==> config.mk <==
export PLATFORM = asap7
export DESIGN_NAME = max_result_tx_flat
export DESIGN_NICKNAME = d
export VERILOG_FILES = /design/src/rtl/max_result_tx_pkg.sv /design/src/rtl/max_result_tx_if.sv /design/src/rtl/max_result_tx.sv /design/src/flat_wrapper.sv
export SDC_FILE = /design/constraint.sdc
export NUM_CORES = 1
export LEC_CHECK = 0
export BUFFER_PORTS_ARGS = -buffer_cell BUFx2_ASAP7_75t_R
export CAP_MARGIN = 15
export CELL_PAD_IN_SITES_DETAIL_PLACEMENT = 0
export CELL_PAD_IN_SITES_GLOBAL_PLACEMENT = 1
export CORE_MARGIN = 1
export CORE_UTILIZATION = 35
export CORNER = WC
export DETAILED_ROUTE_END_ITERATION = 12
export HOLD_SLACK_MARGIN = 8.0
export PLACE_DENSITY = 0.72
export SLEW_MARGIN = 25
export SYNTH_ARGS = -nofsm -noshare
export SYNTH_HDL_FRONTEND = slang
export SYNTH_SLANG_ARGS = --single-unit
==> constraint.sdc <==
# times in ps, capacitances in fF
create_clock -name clk -period 440 [get_ports clk]
set_clock_uncertainty 15 [all_clocks]
set_input_delay 22 -clock clk [delete_from_list [all_inputs] [get_ports clk]]
set_output_delay 22 -clock clk [all_outputs]
set_load 10 [all_outputs]
==> src/rtl/max_result_tx_pkg.sv <==
// Shared types and frame layout for the peak-result UART transmitter.
// frame_byte() is the single place that defines the six-byte frame contents.
package max_tx_pkg;

  localparam logic [7:0] SYNC_BYTE   = 8'hA5;
  localparam int         FRAME_BYTES = 6;

  typedef enum logic [2:0] {
    IDLE  = 3'd0,
    START = 3'd1,
    DATA  = 3'd2,
    STOP  = 3'd3,
    DONE  = 3'd4
  } state_t;

  // Frame layout: sync, pos[8], pos[7:0], val[9:8], val[7:0], XOR of bytes 1..4.
  function automatic logic [7:0] frame_byte(input logic [2:0] idx,
                                            input logic [8:0] pos,
                                            input logic [9:0] val);
    logic [7:0] b1, b2, b3, b4;
    logic [7:0] res;
    b1 = {7'b0, pos[8]};
    b2 = pos[7:0];
    b3 = {6'b0, val[9:8]};
    b4 = val[7:0];
    case (idx)
      3'd0:    res = SYNC_BYTE;
      3'd1:    res = b1;
      3'd2:    res = b2;
      3'd3:    res = b3;
      3'd4:    res = b4;
      3'd5:    res = b1 ^ b2 ^ b3 ^ b4;
      default: res = 8'h00;
    endcase
    return res;
  endfunction

endpackage

==> src/rtl/max_result_tx_if.sv <==
// Bundle between the max latch stage and the result transmitter.
// latch is a 1-cycle strobe qualifying max_pos/max_val; there is no back-pressure, busy/overrun report status.
interface max_result_tx_if;
  import max_tx_pkg::*;

  logic       latch;
  logic [8:0] max_pos;
  logic [9:0] max_val;
  logic       tx;
  logic       busy;
  logic       overrun;
  state_t     state;

  modport master (
    output latch, max_pos, max_val,
    input  tx, busy, overrun, state
  );

  modport slave (
    input  latch, max_pos, max_val,
    output tx, busy, overrun, state
  );
endinterface

==> src/rtl/max_result_tx.sv <==
// Sends each latched peak position/value as a 6-byte 8N1 UART frame.
// A one-deep pending buffer holds a result that arrives while a frame is on the line.
module max_result_tx
  import max_tx_pkg::*;
#(
  parameter int CLKS_PER_BIT = 100
) (
  input logic           clk,
  input logic           rst_n,
  max_result_tx_if.slave bus
);

  localparam int            CW        = $clog2(CLKS_PER_BIT);
  localparam logic [CW-1:0] BIT_LAST  = CW'(CLKS_PER_BIT - 1);
  localparam logic [2:0]    LAST_BYTE = 3'(FRAME_BYTES - 1);

  state_t        state_q;
  logic [CW-1:0] bit_cnt;
  logic [2:0]    bit_idx;
  logic [2:0]    byte_idx;
  logic [8:0]    pos_q;
  logic [9:0]    val_q;
  logic [8:0]    pend_pos;
  logic [9:0]    pend_val;
  logic          pend_valid;
  logic          tx_q;
  logic          overrun_q;

  logic [7:0] cur_byte;
  logic [2:0] next_bit;
  logic       bit_end;
  logic       on_line;

  assign cur_byte = frame_byte(byte_idx, pos_q, val_q);
  assign next_bit = bit_idx + 3'd1;
  assign bit_end  = (bit_cnt == BIT_LAST);
  assign on_line  = (state_q == START) || (state_q == DATA) || (state_q == STOP);

  assign bus.tx      = tx_q;
  assign bus.busy    = (state_q != IDLE) | pend_valid;
  assign bus.overrun = overrun_q;
  assign bus.state   = state_q;

  always_ff @(posedge clk or negedge rst_n) begin
    if (!rst_n) begin
      state_q    <= IDLE;
      bit_cnt    <= '0;
      bit_idx    <= 3'd0;
      byte_idx   <= 3'd0;
      pos_q      <= 9'd0;
      val_q      <= 10'd0;
      pend_pos   <= 9'd0;
      pend_val   <= 10'd0;
      pend_valid <= 1'b0;
      tx_q       <= 1'b1;
      overrun_q  <= 1'b0;
    end else begin
      overrun_q <= 1'b0;
      case (state_q)
        IDLE: begin
          if (bus.latch) begin
            pos_q    <= bus.max_pos;
            val_q    <= bus.max_val;
            byte_idx <= 3'd0;
            bit_cnt  <= '0;
            tx_q     <= 1'b0;
            state_q  <= START;
          end
        end
        START: begin
          if (bit_end) begin
            bit_cnt <= '0;
            bit_idx <= 3'd0;
            tx_q    <= cur_byte[0];
            state_q <= DATA;
          end else begin
            bit_cnt <= bit_cnt + 1'b1;
          end
        end
        DATA: begin
          if (bit_end) begin
            bit_cnt <= '0;
            if (bit_idx == 3'd7) begin
              tx_q    <= 1'b1;
              state_q <= STOP;
            end else begin
              bit_idx <= next_bit;
              tx_q    <= cur_byte[next_bit];
            end
          end else begin
            bit_cnt <= bit_cnt + 1'b1;
          end
        end
        STOP: begin
          if (bit_end) begin
            bit_cnt <= '0;
            if (byte_idx < LAST_BYTE) begin
              byte_idx <= byte_idx + 3'd1;
              tx_q     <= 1'b0;
              state_q  <= START;
            end else begin
              state_q <= DONE;
            end
          end else begin
            bit_cnt <= bit_cnt + 1'b1;
          end
        end
        DONE: begin
          byte_idx <= 3'd0;
          bit_cnt  <= '0;
          // Older pending data goes out first; a coincident latch refills pending.
          if (pend_valid) begin
            pos_q   <= pend_pos;
            val_q   <= pend_val;
            tx_q    <= 1'b0;
            state_q <= START;
            if (bus.latch) begin
              pend_pos <= bus.max_pos;
              pend_val <= bus.max_val;
            end else begin
              pend_valid <= 1'b0;
            end
          end else if (bus.latch) begin
            pos_q   <= bus.max_pos;
            val_q   <= bus.max_val;
            tx_q    <= 1'b0;
            state_q <= START;
          end else begin
            state_q <= IDLE;
          end
        end
        default: begin
          tx_q    <= 1'b1;
          state_q <= IDLE;
        end
      endcase

      if (bus.latch && on_line) begin
        pend_pos   <= bus.max_pos;
        pend_val   <= bus.max_val;
        pend_valid <= 1'b1;
        if (pend_valid) overrun_q <= 1'b1;
      end
    end
  end

endmodule

==> src/flat_wrapper.sv <==
// flat-port wrapper written by rule: the top's interface ports become plain ports
module max_result_tx_flat import max_tx_pkg::*;
#(
  parameter int CLKS_PER_BIT = 100
)
  (clk, rst_n, bus_latch, bus_max_pos, bus_max_val, bus_tx, bus_busy, bus_overrun, bus_state);
  max_result_tx_if bus_i ();
  input logic clk;
  input logic rst_n;
  input wire logic [$bits(bus_i.latch)-1:0] bus_latch;
  input wire logic [$bits(bus_i.max_pos)-1:0] bus_max_pos;
  input wire logic [$bits(bus_i.max_val)-1:0] bus_max_val;
  output wire logic [$bits(bus_i.tx)-1:0] bus_tx;
  output wire logic [$bits(bus_i.busy)-1:0] bus_busy;
  output wire logic [$bits(bus_i.overrun)-1:0] bus_overrun;
  output wire logic [$bits(bus_i.state)-1:0] bus_state;
  assign bus_i.latch = bus_latch;
  assign bus_i.max_pos = bus_max_pos;
  assign bus_i.max_val = bus_max_val;
  assign bus_tx = bus_i.tx;
  assign bus_busy = bus_i.busy;
  assign bus_overrun = bus_i.overrun;
  assign bus_state = bus_i.state;
  max_result_tx #(.CLKS_PER_BIT(CLKS_PER_BIT)) u_core (.clk(clk), .rst_n(rst_n), .bus(bus_i));
endmodule
==> asap7_excerpts/config.mk <==
# Excerpt of asap7/config.mk
# A value set with ?= is a default, which the design's own settings replace.
export DONT_USE_CELLS          = *x1p*_ASAP7* *xp*_ASAP7*
export DONT_USE_CELLS          += SDF* ICG*
export IO_PLACER_H             ?= M4
export IO_PLACER_V             ?= M5
export PLACE_DENSITY ?= 0.60
export MIN_ROUTING_LAYER       ?= M2
export MIN_CLK_ROUTING_LAYER   ?= M4
export MAX_ROUTING_LAYER       ?= M7
==> asap7_excerpts/tech.lef <==
# Excerpt of asap7/lef/asap7_tech_1x_201209.lef
LAYER M2
  TYPE ROUTING ;
  DIRECTION HORIZONTAL ;
  WIDTH 0.018 ;
  PITCH 0.045 0.036 ;
END M2
LAYER M3
  TYPE ROUTING ;
  DIRECTION VERTICAL ;
  PITCH 0.036 ;
  WIDTH 0.018 ;
END M3
LAYER M4
  TYPE ROUTING ;
  DIRECTION HORIZONTAL ;
  PITCH 0.048 ;
  WIDTH 0.024 ;
END M4
LAYER M5
  TYPE ROUTING ;
  DIRECTION VERTICAL ;
  PITCH 0.048 ;
  WIDTH 0.024 ;
END M5
LAYER M6
  TYPE ROUTING ;
  DIRECTION HORIZONTAL ;
  PITCH 0.064 ;
  WIDTH 0.032 ;
END M6
LAYER M7
  TYPE ROUTING ;
  DIRECTION VERTICAL ;
  PITCH 0.064 ;
  WIDTH 0.032 ;
  TYPE ROUTING ;
  DIRECTION VERTICAL ;
END M7
# Excerpt of asap7/lef/asap7sc7p5t_28_R_1x_220121a.lef
SITE asap7sc7p5t
  CLASS CORE ;
  SIZE 0.054 BY 0.270 ;
END asap7sc7p5t
==> asap7_excerpts/setRC.tcl <==
# Excerpt of asap7/setRC.tcl
# kohm/um and fF/um, for estimates until the routed wires are extracted.
set_layer_rc -layer M2 -resistance 4.62311E-02 -capacitance 1.84542E-01
set_layer_rc -layer M3 -resistance 3.63251E-02 -capacitance 1.53955E-01
set_layer_rc -layer M4 -resistance 2.03083E-02 -capacitance 1.89434E-01
set_layer_rc -layer M5 -resistance 1.93005E-02 -capacitance 1.71593E-01
set_layer_rc -layer M6 -resistance 1.18619E-02 -capacitance 1.76146E-01
set_layer_rc -layer M7 -resistance 1.25311E-02 -capacitance 1.47030E-01
set_wire_rc -signal -resistance 3.23151E-02 -capacitance 1.73323E-01
set_wire_rc -clock -resistance 5.13971E-02 -capacitance 1.44549E-01
==> asap7_excerpts/cells.lib <==
/* An excerpt, not the whole library; the values are those that the flow read. Cells: for some kinds
   of gate, the type with the most total area after synthesis. Some cells of the worst setup path
   after synthesis are included. Some of that path's arcs have their delay table, in full. All files
   have the units and conditions of the first. Other cells, attributes and tables are omitted. */
/* asap7/lib/NLDM/asap7sc7p5t_AO_RVT_SS_nldm_211120.lib.gz */
library (asap7sc7p5t_AO_RVT_SS_nldm_211120) {
  delay_model : table_lookup;
  capacitive_load_unit (1,ff);
  leakage_power_unit : "1pW";
  time_unit : "1ps";
  voltage_unit : "1V";
  nom_temperature : 100;
  nom_voltage : 0.63;
  operating_conditions (PVT_0P63V_100C) {
    process : 1;
    temperature : 100;
    voltage : 0.63;
  }
  cell (AO21x1_ASAP7_75t_R) {
    area : 0.08748;
    leakage_power () {
      value : 1595.57;
    }
    pin (Y) {
      direction : output;
      function : "(A1 * A2) + (B)";
    }
    pin (A1) {
      direction : input;
      capacitance : 0.514506;
    }
    pin (A2) {
      direction : input;
      capacitance : 0.528252;
    }
    pin (B) {
      direction : input;
      capacitance : 0.529141;
    }
  }
}
/* asap7/lib/NLDM/asap7sc7p5t_INVBUF_RVT_SS_nldm_220122.lib.gz */
library (asap7sc7p5t_INVBUF_RVT_SS_nldm_211120) {
  lu_table_template (delay_template_7x7_x1) {
    variable_1 : input_net_transition;
    variable_2 : total_output_net_capacitance;
  }
  cell (BUFx6f_ASAP7_75t_R) {
    area : 0.1458;
    pin (Y) {
      direction : output;
      function : "A";
      timing () {
        related_pin : "A";
        timing_sense : positive_unate;
        timing_type : combinational;
        cell_fall (delay_template_7x7_x1) {
          index_1 ("5, 10, 20, 40, 80, 160, 320");
          index_2 ("2.88, 5.76, 11.52, 23.04, 46.08, 92.16, 184.32");
          values ( \
            "23.4347, 26.8166, 32.4494, 42.4492, 61.4884, 99.0754, 174.014", \
            "25.3251, 28.6431, 34.2268, 44.2316, 63.2571, 100.827, 175.808", \
            "28.8082, 32.1925, 37.8381, 47.8333, 66.8814, 104.484, 179.415", \
            "35.6888, 39.0962, 44.7122, 54.6717, 73.7153, 111.175, 186.126", \
            "45.8207, 49.4843, 55.4354, 65.6246, 84.6795, 122.125, 197.015", \
            "59.1864, 63.2342, 69.599, 80.1976, 99.4632, 136.81, 211.456", \
            "76.2117, 80.7925, 87.8708, 99.0524, 118.571, 156.154, 230.7" \
          );
        }
      }
    }
    pin (A) {
      direction : input;
      capacitance : 1.11924;
    }
  }
}
/* asap7/lib/NLDM/asap7sc7p5t_OA_RVT_SS_nldm_211120.lib.gz */
library (asap7sc7p5t_OA_RVT_SS_nldm_211120) {
  cell (OA211x2_ASAP7_75t_R) {
    area : 0.11664;
    leakage_power () {
      value : 2244.72;
    }
    pin (Y) {
      direction : output;
      function : "(A1 * B * C) + (A2 * B * C)";
    }
    pin (A1) {
      direction : input;
      capacitance : 0.452518;
    }
    pin (A2) {
      direction : input;
      capacitance : 0.481403;
    }
    pin (B) {
      direction : input;
      capacitance : 0.364942;
    }
    pin (C) {
      direction : input;
      capacitance : 0.375156;
    }
  }
}
/* asap7/lib/NLDM/asap7sc7p5t_SEQ_RVT_SS_nldm_220123.lib */
library (asap7sc7p5t_SEQ_RVT_SS_nldm_220123) {
  lu_table_template (delay_template_7x7) {
    variable_1 : input_net_transition;
    variable_2 : total_output_net_capacitance;
  }
  cell (DFFASRHQNx1_ASAP7_75t_R) {
    area : 0.37908;
    leakage_power () {
      value : 4004.39;
    }
    pin (QN) {
      direction : output;
      function : "IQN";
      timing () {
        related_pin : "CLK";
        timing_sense : non_unate;
        timing_type : rising_edge;
        cell_fall (delay_template_7x7) {
          index_1 ("5, 10, 20, 40, 80, 160, 320");
          index_2 ("0.72, 1.44, 2.88, 5.76, 11.52, 23.04, 46.08");
          values ( \
            "80.3453, 89.6984, 103.894, 124.444, 157.11, 215.258, 327.35", \
            "82.1774, 91.5516, 105.75, 126.286, 158.988, 217.08, 329.112", \
            "85.879, 95.2297, 109.433, 129.978, 162.66, 220.817, 332.963", \
            "92.7843, 102.134, 116.347, 136.878, 169.595, 227.733, 339.94", \
            "103.8, 113.186, 127.4, 147.952, 180.674, 238.76, 350.848", \
            "119.48, 128.851, 143.06, 163.615, 196.357, 254.443, 366.515", \
            "141.763, 151.05, 165.217, 185.76, 218.484, 276.574, 388.898" \
          );
        }
      }
    }
    pin (CLK) {
      direction : input;
      capacitance : 0.433982;
    }
    pin (D) {
      direction : input;
      capacitance : 0.527811;
    }
    pin (RESETN) {
      direction : input;
      capacitance : 0.704025;
    }
    pin (SETN) {
      direction : input;
      capacitance : 1.02641;
    }
    ff (IQN,IQNN) {
      clear : "!SETN";
      clocked_on : "CLK";
      next_state : "!D";
      preset : "!RESETN";
    }
  }
}
/* asap7/lib/NLDM/asap7sc7p5t_SIMPLE_RVT_SS_nldm_211120.lib.gz */
library (asap7sc7p5t_SIMPLE_RVT_SS_nldm_211120) {
  lu_table_template (delay_template_7x7_x1) {
    variable_1 : input_net_transition;
    variable_2 : total_output_net_capacitance;
  }
  cell (OR3x1_ASAP7_75t_R) {
    area : 0.08748;
    pin (Y) {
      direction : output;
      function : "(A) + (B) + (C)";
      timing () {
        related_pin : "C";
        timing_sense : positive_unate;
        timing_type : combinational;
        cell_fall (delay_template_7x7_x1) {
          index_1 ("5, 10, 20, 40, 80, 160, 320");
          index_2 ("0.72, 1.44, 2.88, 5.76, 11.52, 23.04, 46.08");
          values ( \
            "43.1336, 48.6578, 57.6897, 73.1781, 101.795, 157.706, 269.092", \
            "44.2832, 49.8127, 58.8612, 74.3498, 102.966, 158.86, 270.26", \
            "46.2898, 51.8108, 60.8392, 76.32, 104.954, 160.882, 272.265", \
            "49.9615, 55.4759, 64.4735, 79.9924, 108.598, 164.506, 275.89", \
            "55.8616, 61.5917, 70.8082, 86.4769, 115.17, 171.063, 282.463", \
            "63.9555, 70.0792, 79.7669, 95.8531, 124.937, 181.136, 292.48", \
            "75.9836, 82.5547, 92.858, 109.67, 139.301, 195.703, 307.468" \
          );
        }
      }
    }
    pin (A) {
      direction : input;
      capacitance : 0.549179;
    }
    pin (B) {
      direction : input;
      capacitance : 0.510903;
    }
    pin (C) {
      direction : input;
      capacitance : 0.511424;
    }
  }
}
### Use of the excerpt's cells after synthesis

Cells by type
* DFFASRHQNx1: count 57, total area 21.608 um2
* AO21x1: count 36, total area 3.149 um2
* OA211x2: count 25, total area 2.916 um2
* OR3x1: count 10, total area 0.875 um2
* BUFx6f: count 5, total area 0.729 um2
* other types (32): count 203, total area 19.829 um2
* total: count 336, total area 49.105 um2

### Cell delays on the worst setup path before layout

OpenSTA, ideal clock, no wires.

* kind: flip-flop to flip-flop
* launch clock arrival: 0.0 ps

Arcs
* DFFASRHQNx1: pins CLK to QN, transitions rise to fall, slew at the input 0.0 ps, fanout 1, load capacitance 1.12 fF, arc delay 83.7 ps
* BUFx6f: pins A to Y, transitions fall to fall, slew at the input 40.5 ps, fanout 8, load capacitance 5.93 fF, arc delay 39.4 ps
* INVx1: pins A to Y, transitions fall to rise, slew at the input 17.9 ps, fanout 3, load capacitance 11.02 fF, arc delay 80.6 ps
* AND3x1: pins B to Y, transitions rise to rise, slew at the input 159.2 ps, fanout 4, load capacitance 2.33 fF, arc delay 73.9 ps
* AND3x1: pins B to Y, transitions rise to rise, slew at the input 44.9 ps, fanout 3, load capacitance 1.61 fF, arc delay 50.1 ps
* INVx1: pins A to Y, transitions rise to fall, slew at the input 32.7 ps, fanout 3, load capacitance 2.51 fF, arc delay 27.1 ps
* OR3x1: pins C to Y, transitions fall to fall, slew at the input 31.5 ps, fanout 1, load capacitance 0.88 fF, arc delay 49.7 ps
* AOI21x1: pins A2 to Y, transitions fall to rise, slew at the input 20.6 ps, fanout 1, load capacitance 0.53 fF, arc delay 17.7 ps

* data arrival time: 422.0 ps
* required time: 387.3 ps
* path slack: -34.7 ps

==> reports/summary.txt <==
Status: finished, violations left
Failing checks: setup timing
CP cell instances: BUFx6f, AND2x4, AO21x1, OR3x1, OA211x2, AOI211x1, OA22x2, OA21x2
P&R area growth vs syn: 31.7%
Antenna diode count: 0
Global-route wire length before repair: 1.69 mm
Routed Antenna Nets: 0
Kind of critical path: register to register
Fillers: 730
Post-Syn Area per Cell: 0.146 um2
CP bufs+invs: 1
DR pass1 iterations: 4
Seq/Total Area, Yosys: 44.0%
Clock transition at path regs: 30 ps
Routed wl M4: 75 um
Area occupied by multi-input gates: 24.4 um2
DIE HEIGHT: 13.8 um
CTS buffer count: 9
Routed WL: 1.02 mm
Switching share of power: 36.7%
Worst r2r dst: u_core.bus.tx
R2R depth: 8
Hold Crit Class: input pin to asynchronous set/reset pin
Root buf cell: BUFx4
Critical Path RT: 488 ps
Count leader, synth: DFFASRHQNx1
Nets: 544
Final setup margin: -0.885 ps
Peak supply drop: 3.00 mV
Number of synthesized register bits: 57
Dpl cells: 519
Final slew viol count: 0
Post-synthesis cell count: 336
Final std cells w/o fill: 612
Input/output buffers: 27
Clock Tree Buf Depth: 2
Chip width: 13.8 um
DR WL M3: 483 um
Hpwl dp: 690 um
Final Hold Viols: 0
Synth top area share: 44.0%
RSZ-0062 raised after global routing: true
# clock sinks: 57
Starting Density: 35.9%
Switching power: 197 uW
Maximum number of pins on one net before global-route repair: 33
Top Ports: 28
PwrDens: 8300 nW/um2
GRT Total Usage: 6.82%
Routability congestion estimate: 0.581
Worst-Skew Late Latency: 91 ps
Reg2reg start: u_core.byte_idx[0]
FP Rows: 43
Setup crit start kind: register
Slowest-stage cell, CP: DFFASRHQNx1
Top sig layer: M5
Synth top cells by count: DFFASRHQNx1, AO21x1, NAND2x1
Distinct cells, synth: 37
Worst slew margin: 47.5%
Register area: 21.6 um2
M2 wire length: 427 um
Max cap viols: 0
Seq pwr share: 39.7%
Number of synthesis warnings: 1
Via-per-instance ratio: 6.24
Slowest cell delay on critical path: 103 ps
DRC: 0
Logic pwr share: 43.3%
Drt wl/cell: 1.66 um
Fmax: 2270 MHz
Clk pwr share: 17.0%
Mapped cell area: 49.1 um2
Final setup violation count: 1
First-iteration detailed-routing DRC count: 77
Final period util: 100%
Int Pwr: 339 uW
Fin crit period: 441 ps
Delay-heaviest family, CP: compound AO/OA/AOI/OAI gates
Max FO, Critical Path: 11
Number of cells on the critical path: 8
Grt ovf: 0
Crit end category: register
Post-synth ARST share: 100%
Crit path DAT: 489 ps
Hold WS: 9.97 ps
Share of layout cells above drive strength 1: 43.9%
FF-to-FF setup slack: -0.9 ps
Ys flop type: DFFASRHQNx1
Die area: 192 um2
Core ar.: 137 um2
Leakage: 0.669 uW
Via count: 3817
Worst Tran Pin Value: 168 ps
Vias in the first global route: 3622
Cell taking the most area after synthesis: DFFASRHQNx1
H-tree levels: 3
CTS tree: built
Top cells by area, synth: DFFASRHQNx1, AO21x1, OA211x2
Design Power: 537 uW
-- timing repair --
item                                    in CTS  in global routing
setup buffers                               10                  2
endpoints found under the setup margin      12                 13
resized for setup                            3                  4
hold buffers                                64                  0
gates cloned                                 0                  0
hold endpoints to repair                    72                  0
pin swaps                                    2                  3
-- how the worst max path moves through the flow --
stage,start,end,slack [ps]
after floorplan,u_core.byte_idx[2],u_core.byte_idx[2],0.3
after global placement,u_core.byte_idx[0],u_core.bus.tx,0.7
after detailed placement,u_core.byte_idx[0],u_core.bus.tx,-5
after CTS,u_core.byte_idx[2],u_core.bus.tx,-0.2
after global routing,u_core.byte_idx[2],u_core.bus.tx,-11
final,u_core.byte_idx[0],u_core.bus.tx,-0.9
-- worst min-delay path, cell delays in order --
cell and delay (ps):
BUFx2 19, BUFx2 23, BUFx2 23, BUFx3 27
BUFx2 44
-- metal layers --
metal	vias to the layer above	GRT usage, %
M1	1487	-
M2	2128	16.3
M3	181	12.8
M4	21	2.06
M5	0	2.39
M6	0	0
M7	-	0
-- cell type report --
class                      count  share of cell area (%)
clock inverter                 4                   0.496
tie                           57                    3.85
clock buffer                  11                    2.01
multi-input combinational    236                    37.8
sequential                    57                    33.4
tap                           86                    3.88
timing repair buffer         139                    16.9
inverter                      22                    1.74
-- state kept, by name, indices dropped and copies added, names as in the netlist --
signal and flops:
u_core.bus.tx 1, u_core.pend_pos 9, u_core.pend_val 10, u_core.bus.overrun 1, u_core.bit_idx 3, u_core.val_q 10, u_core.byte_idx 3, u_core.bit_cnt 7
u_core.bus.state 3, u_core.pend_valid 1, u_core.pos_q 9
-- power groups by stage --
stage | Sequential (uW) | Clock (uW) | Combinational [uW]
after global routing | 217 | 97.2 | 245
after floorplan | 213 | 0 | 182
after detailed placement | 215 | 0 | 218
final | 213 | 91.2 | 232
after global placement | 215 | 0 | 216
after CTS | 213 | 93.1 | 229
-- cell usage in the layout (no fill, tap or decap), types with 5 or more instances in the layout --
master,count
AND2x2,6
DFFASRHQNx1,57
AOI21x1,22
NAND2x1,31
AO21x1,36
OR4x1,5
OA21x2,18
INVx1,17
BUFx3,6
AND3x1,7
OR3x1,10
XNOR2x2,5
OA211x2,25
BUFx2,124
NOR2x1,29
OAI21x1,9
TIEHIx1,57
OR2x2,6
BUFx4,9
-- metrics by stage --
| stage | setup WS, ps | util (%) | area [um2] | setup TNS, ps |
|---|---|---|---|---|
| floorplan | 0.294 | - | 51.6 | 0 |
| global placement | 0.703 | 41.6 | 56.8 | 0 |
| global route | -10.6 | 47.3 | 64.7 | -15.1 |
| finish | -0.885 | 47.3 | 64.7 | -0.885 |
| CTS | -0.243 | 46.9 | 64.0 | -0.243 |
| detailed placement | -4.72 | 41.6 | 56.8 | -7.39 |
-- cell families after synthesis --
kind of cell	Yosys count	synth area share (%)
simple gates	105	19.6
flops	57	44.0
compound gates	124	27.7
buf+inv	42	6.32
other cells	1	0.0891
xor+xnor	7	2.29
(Power assumes the default switching activity.)
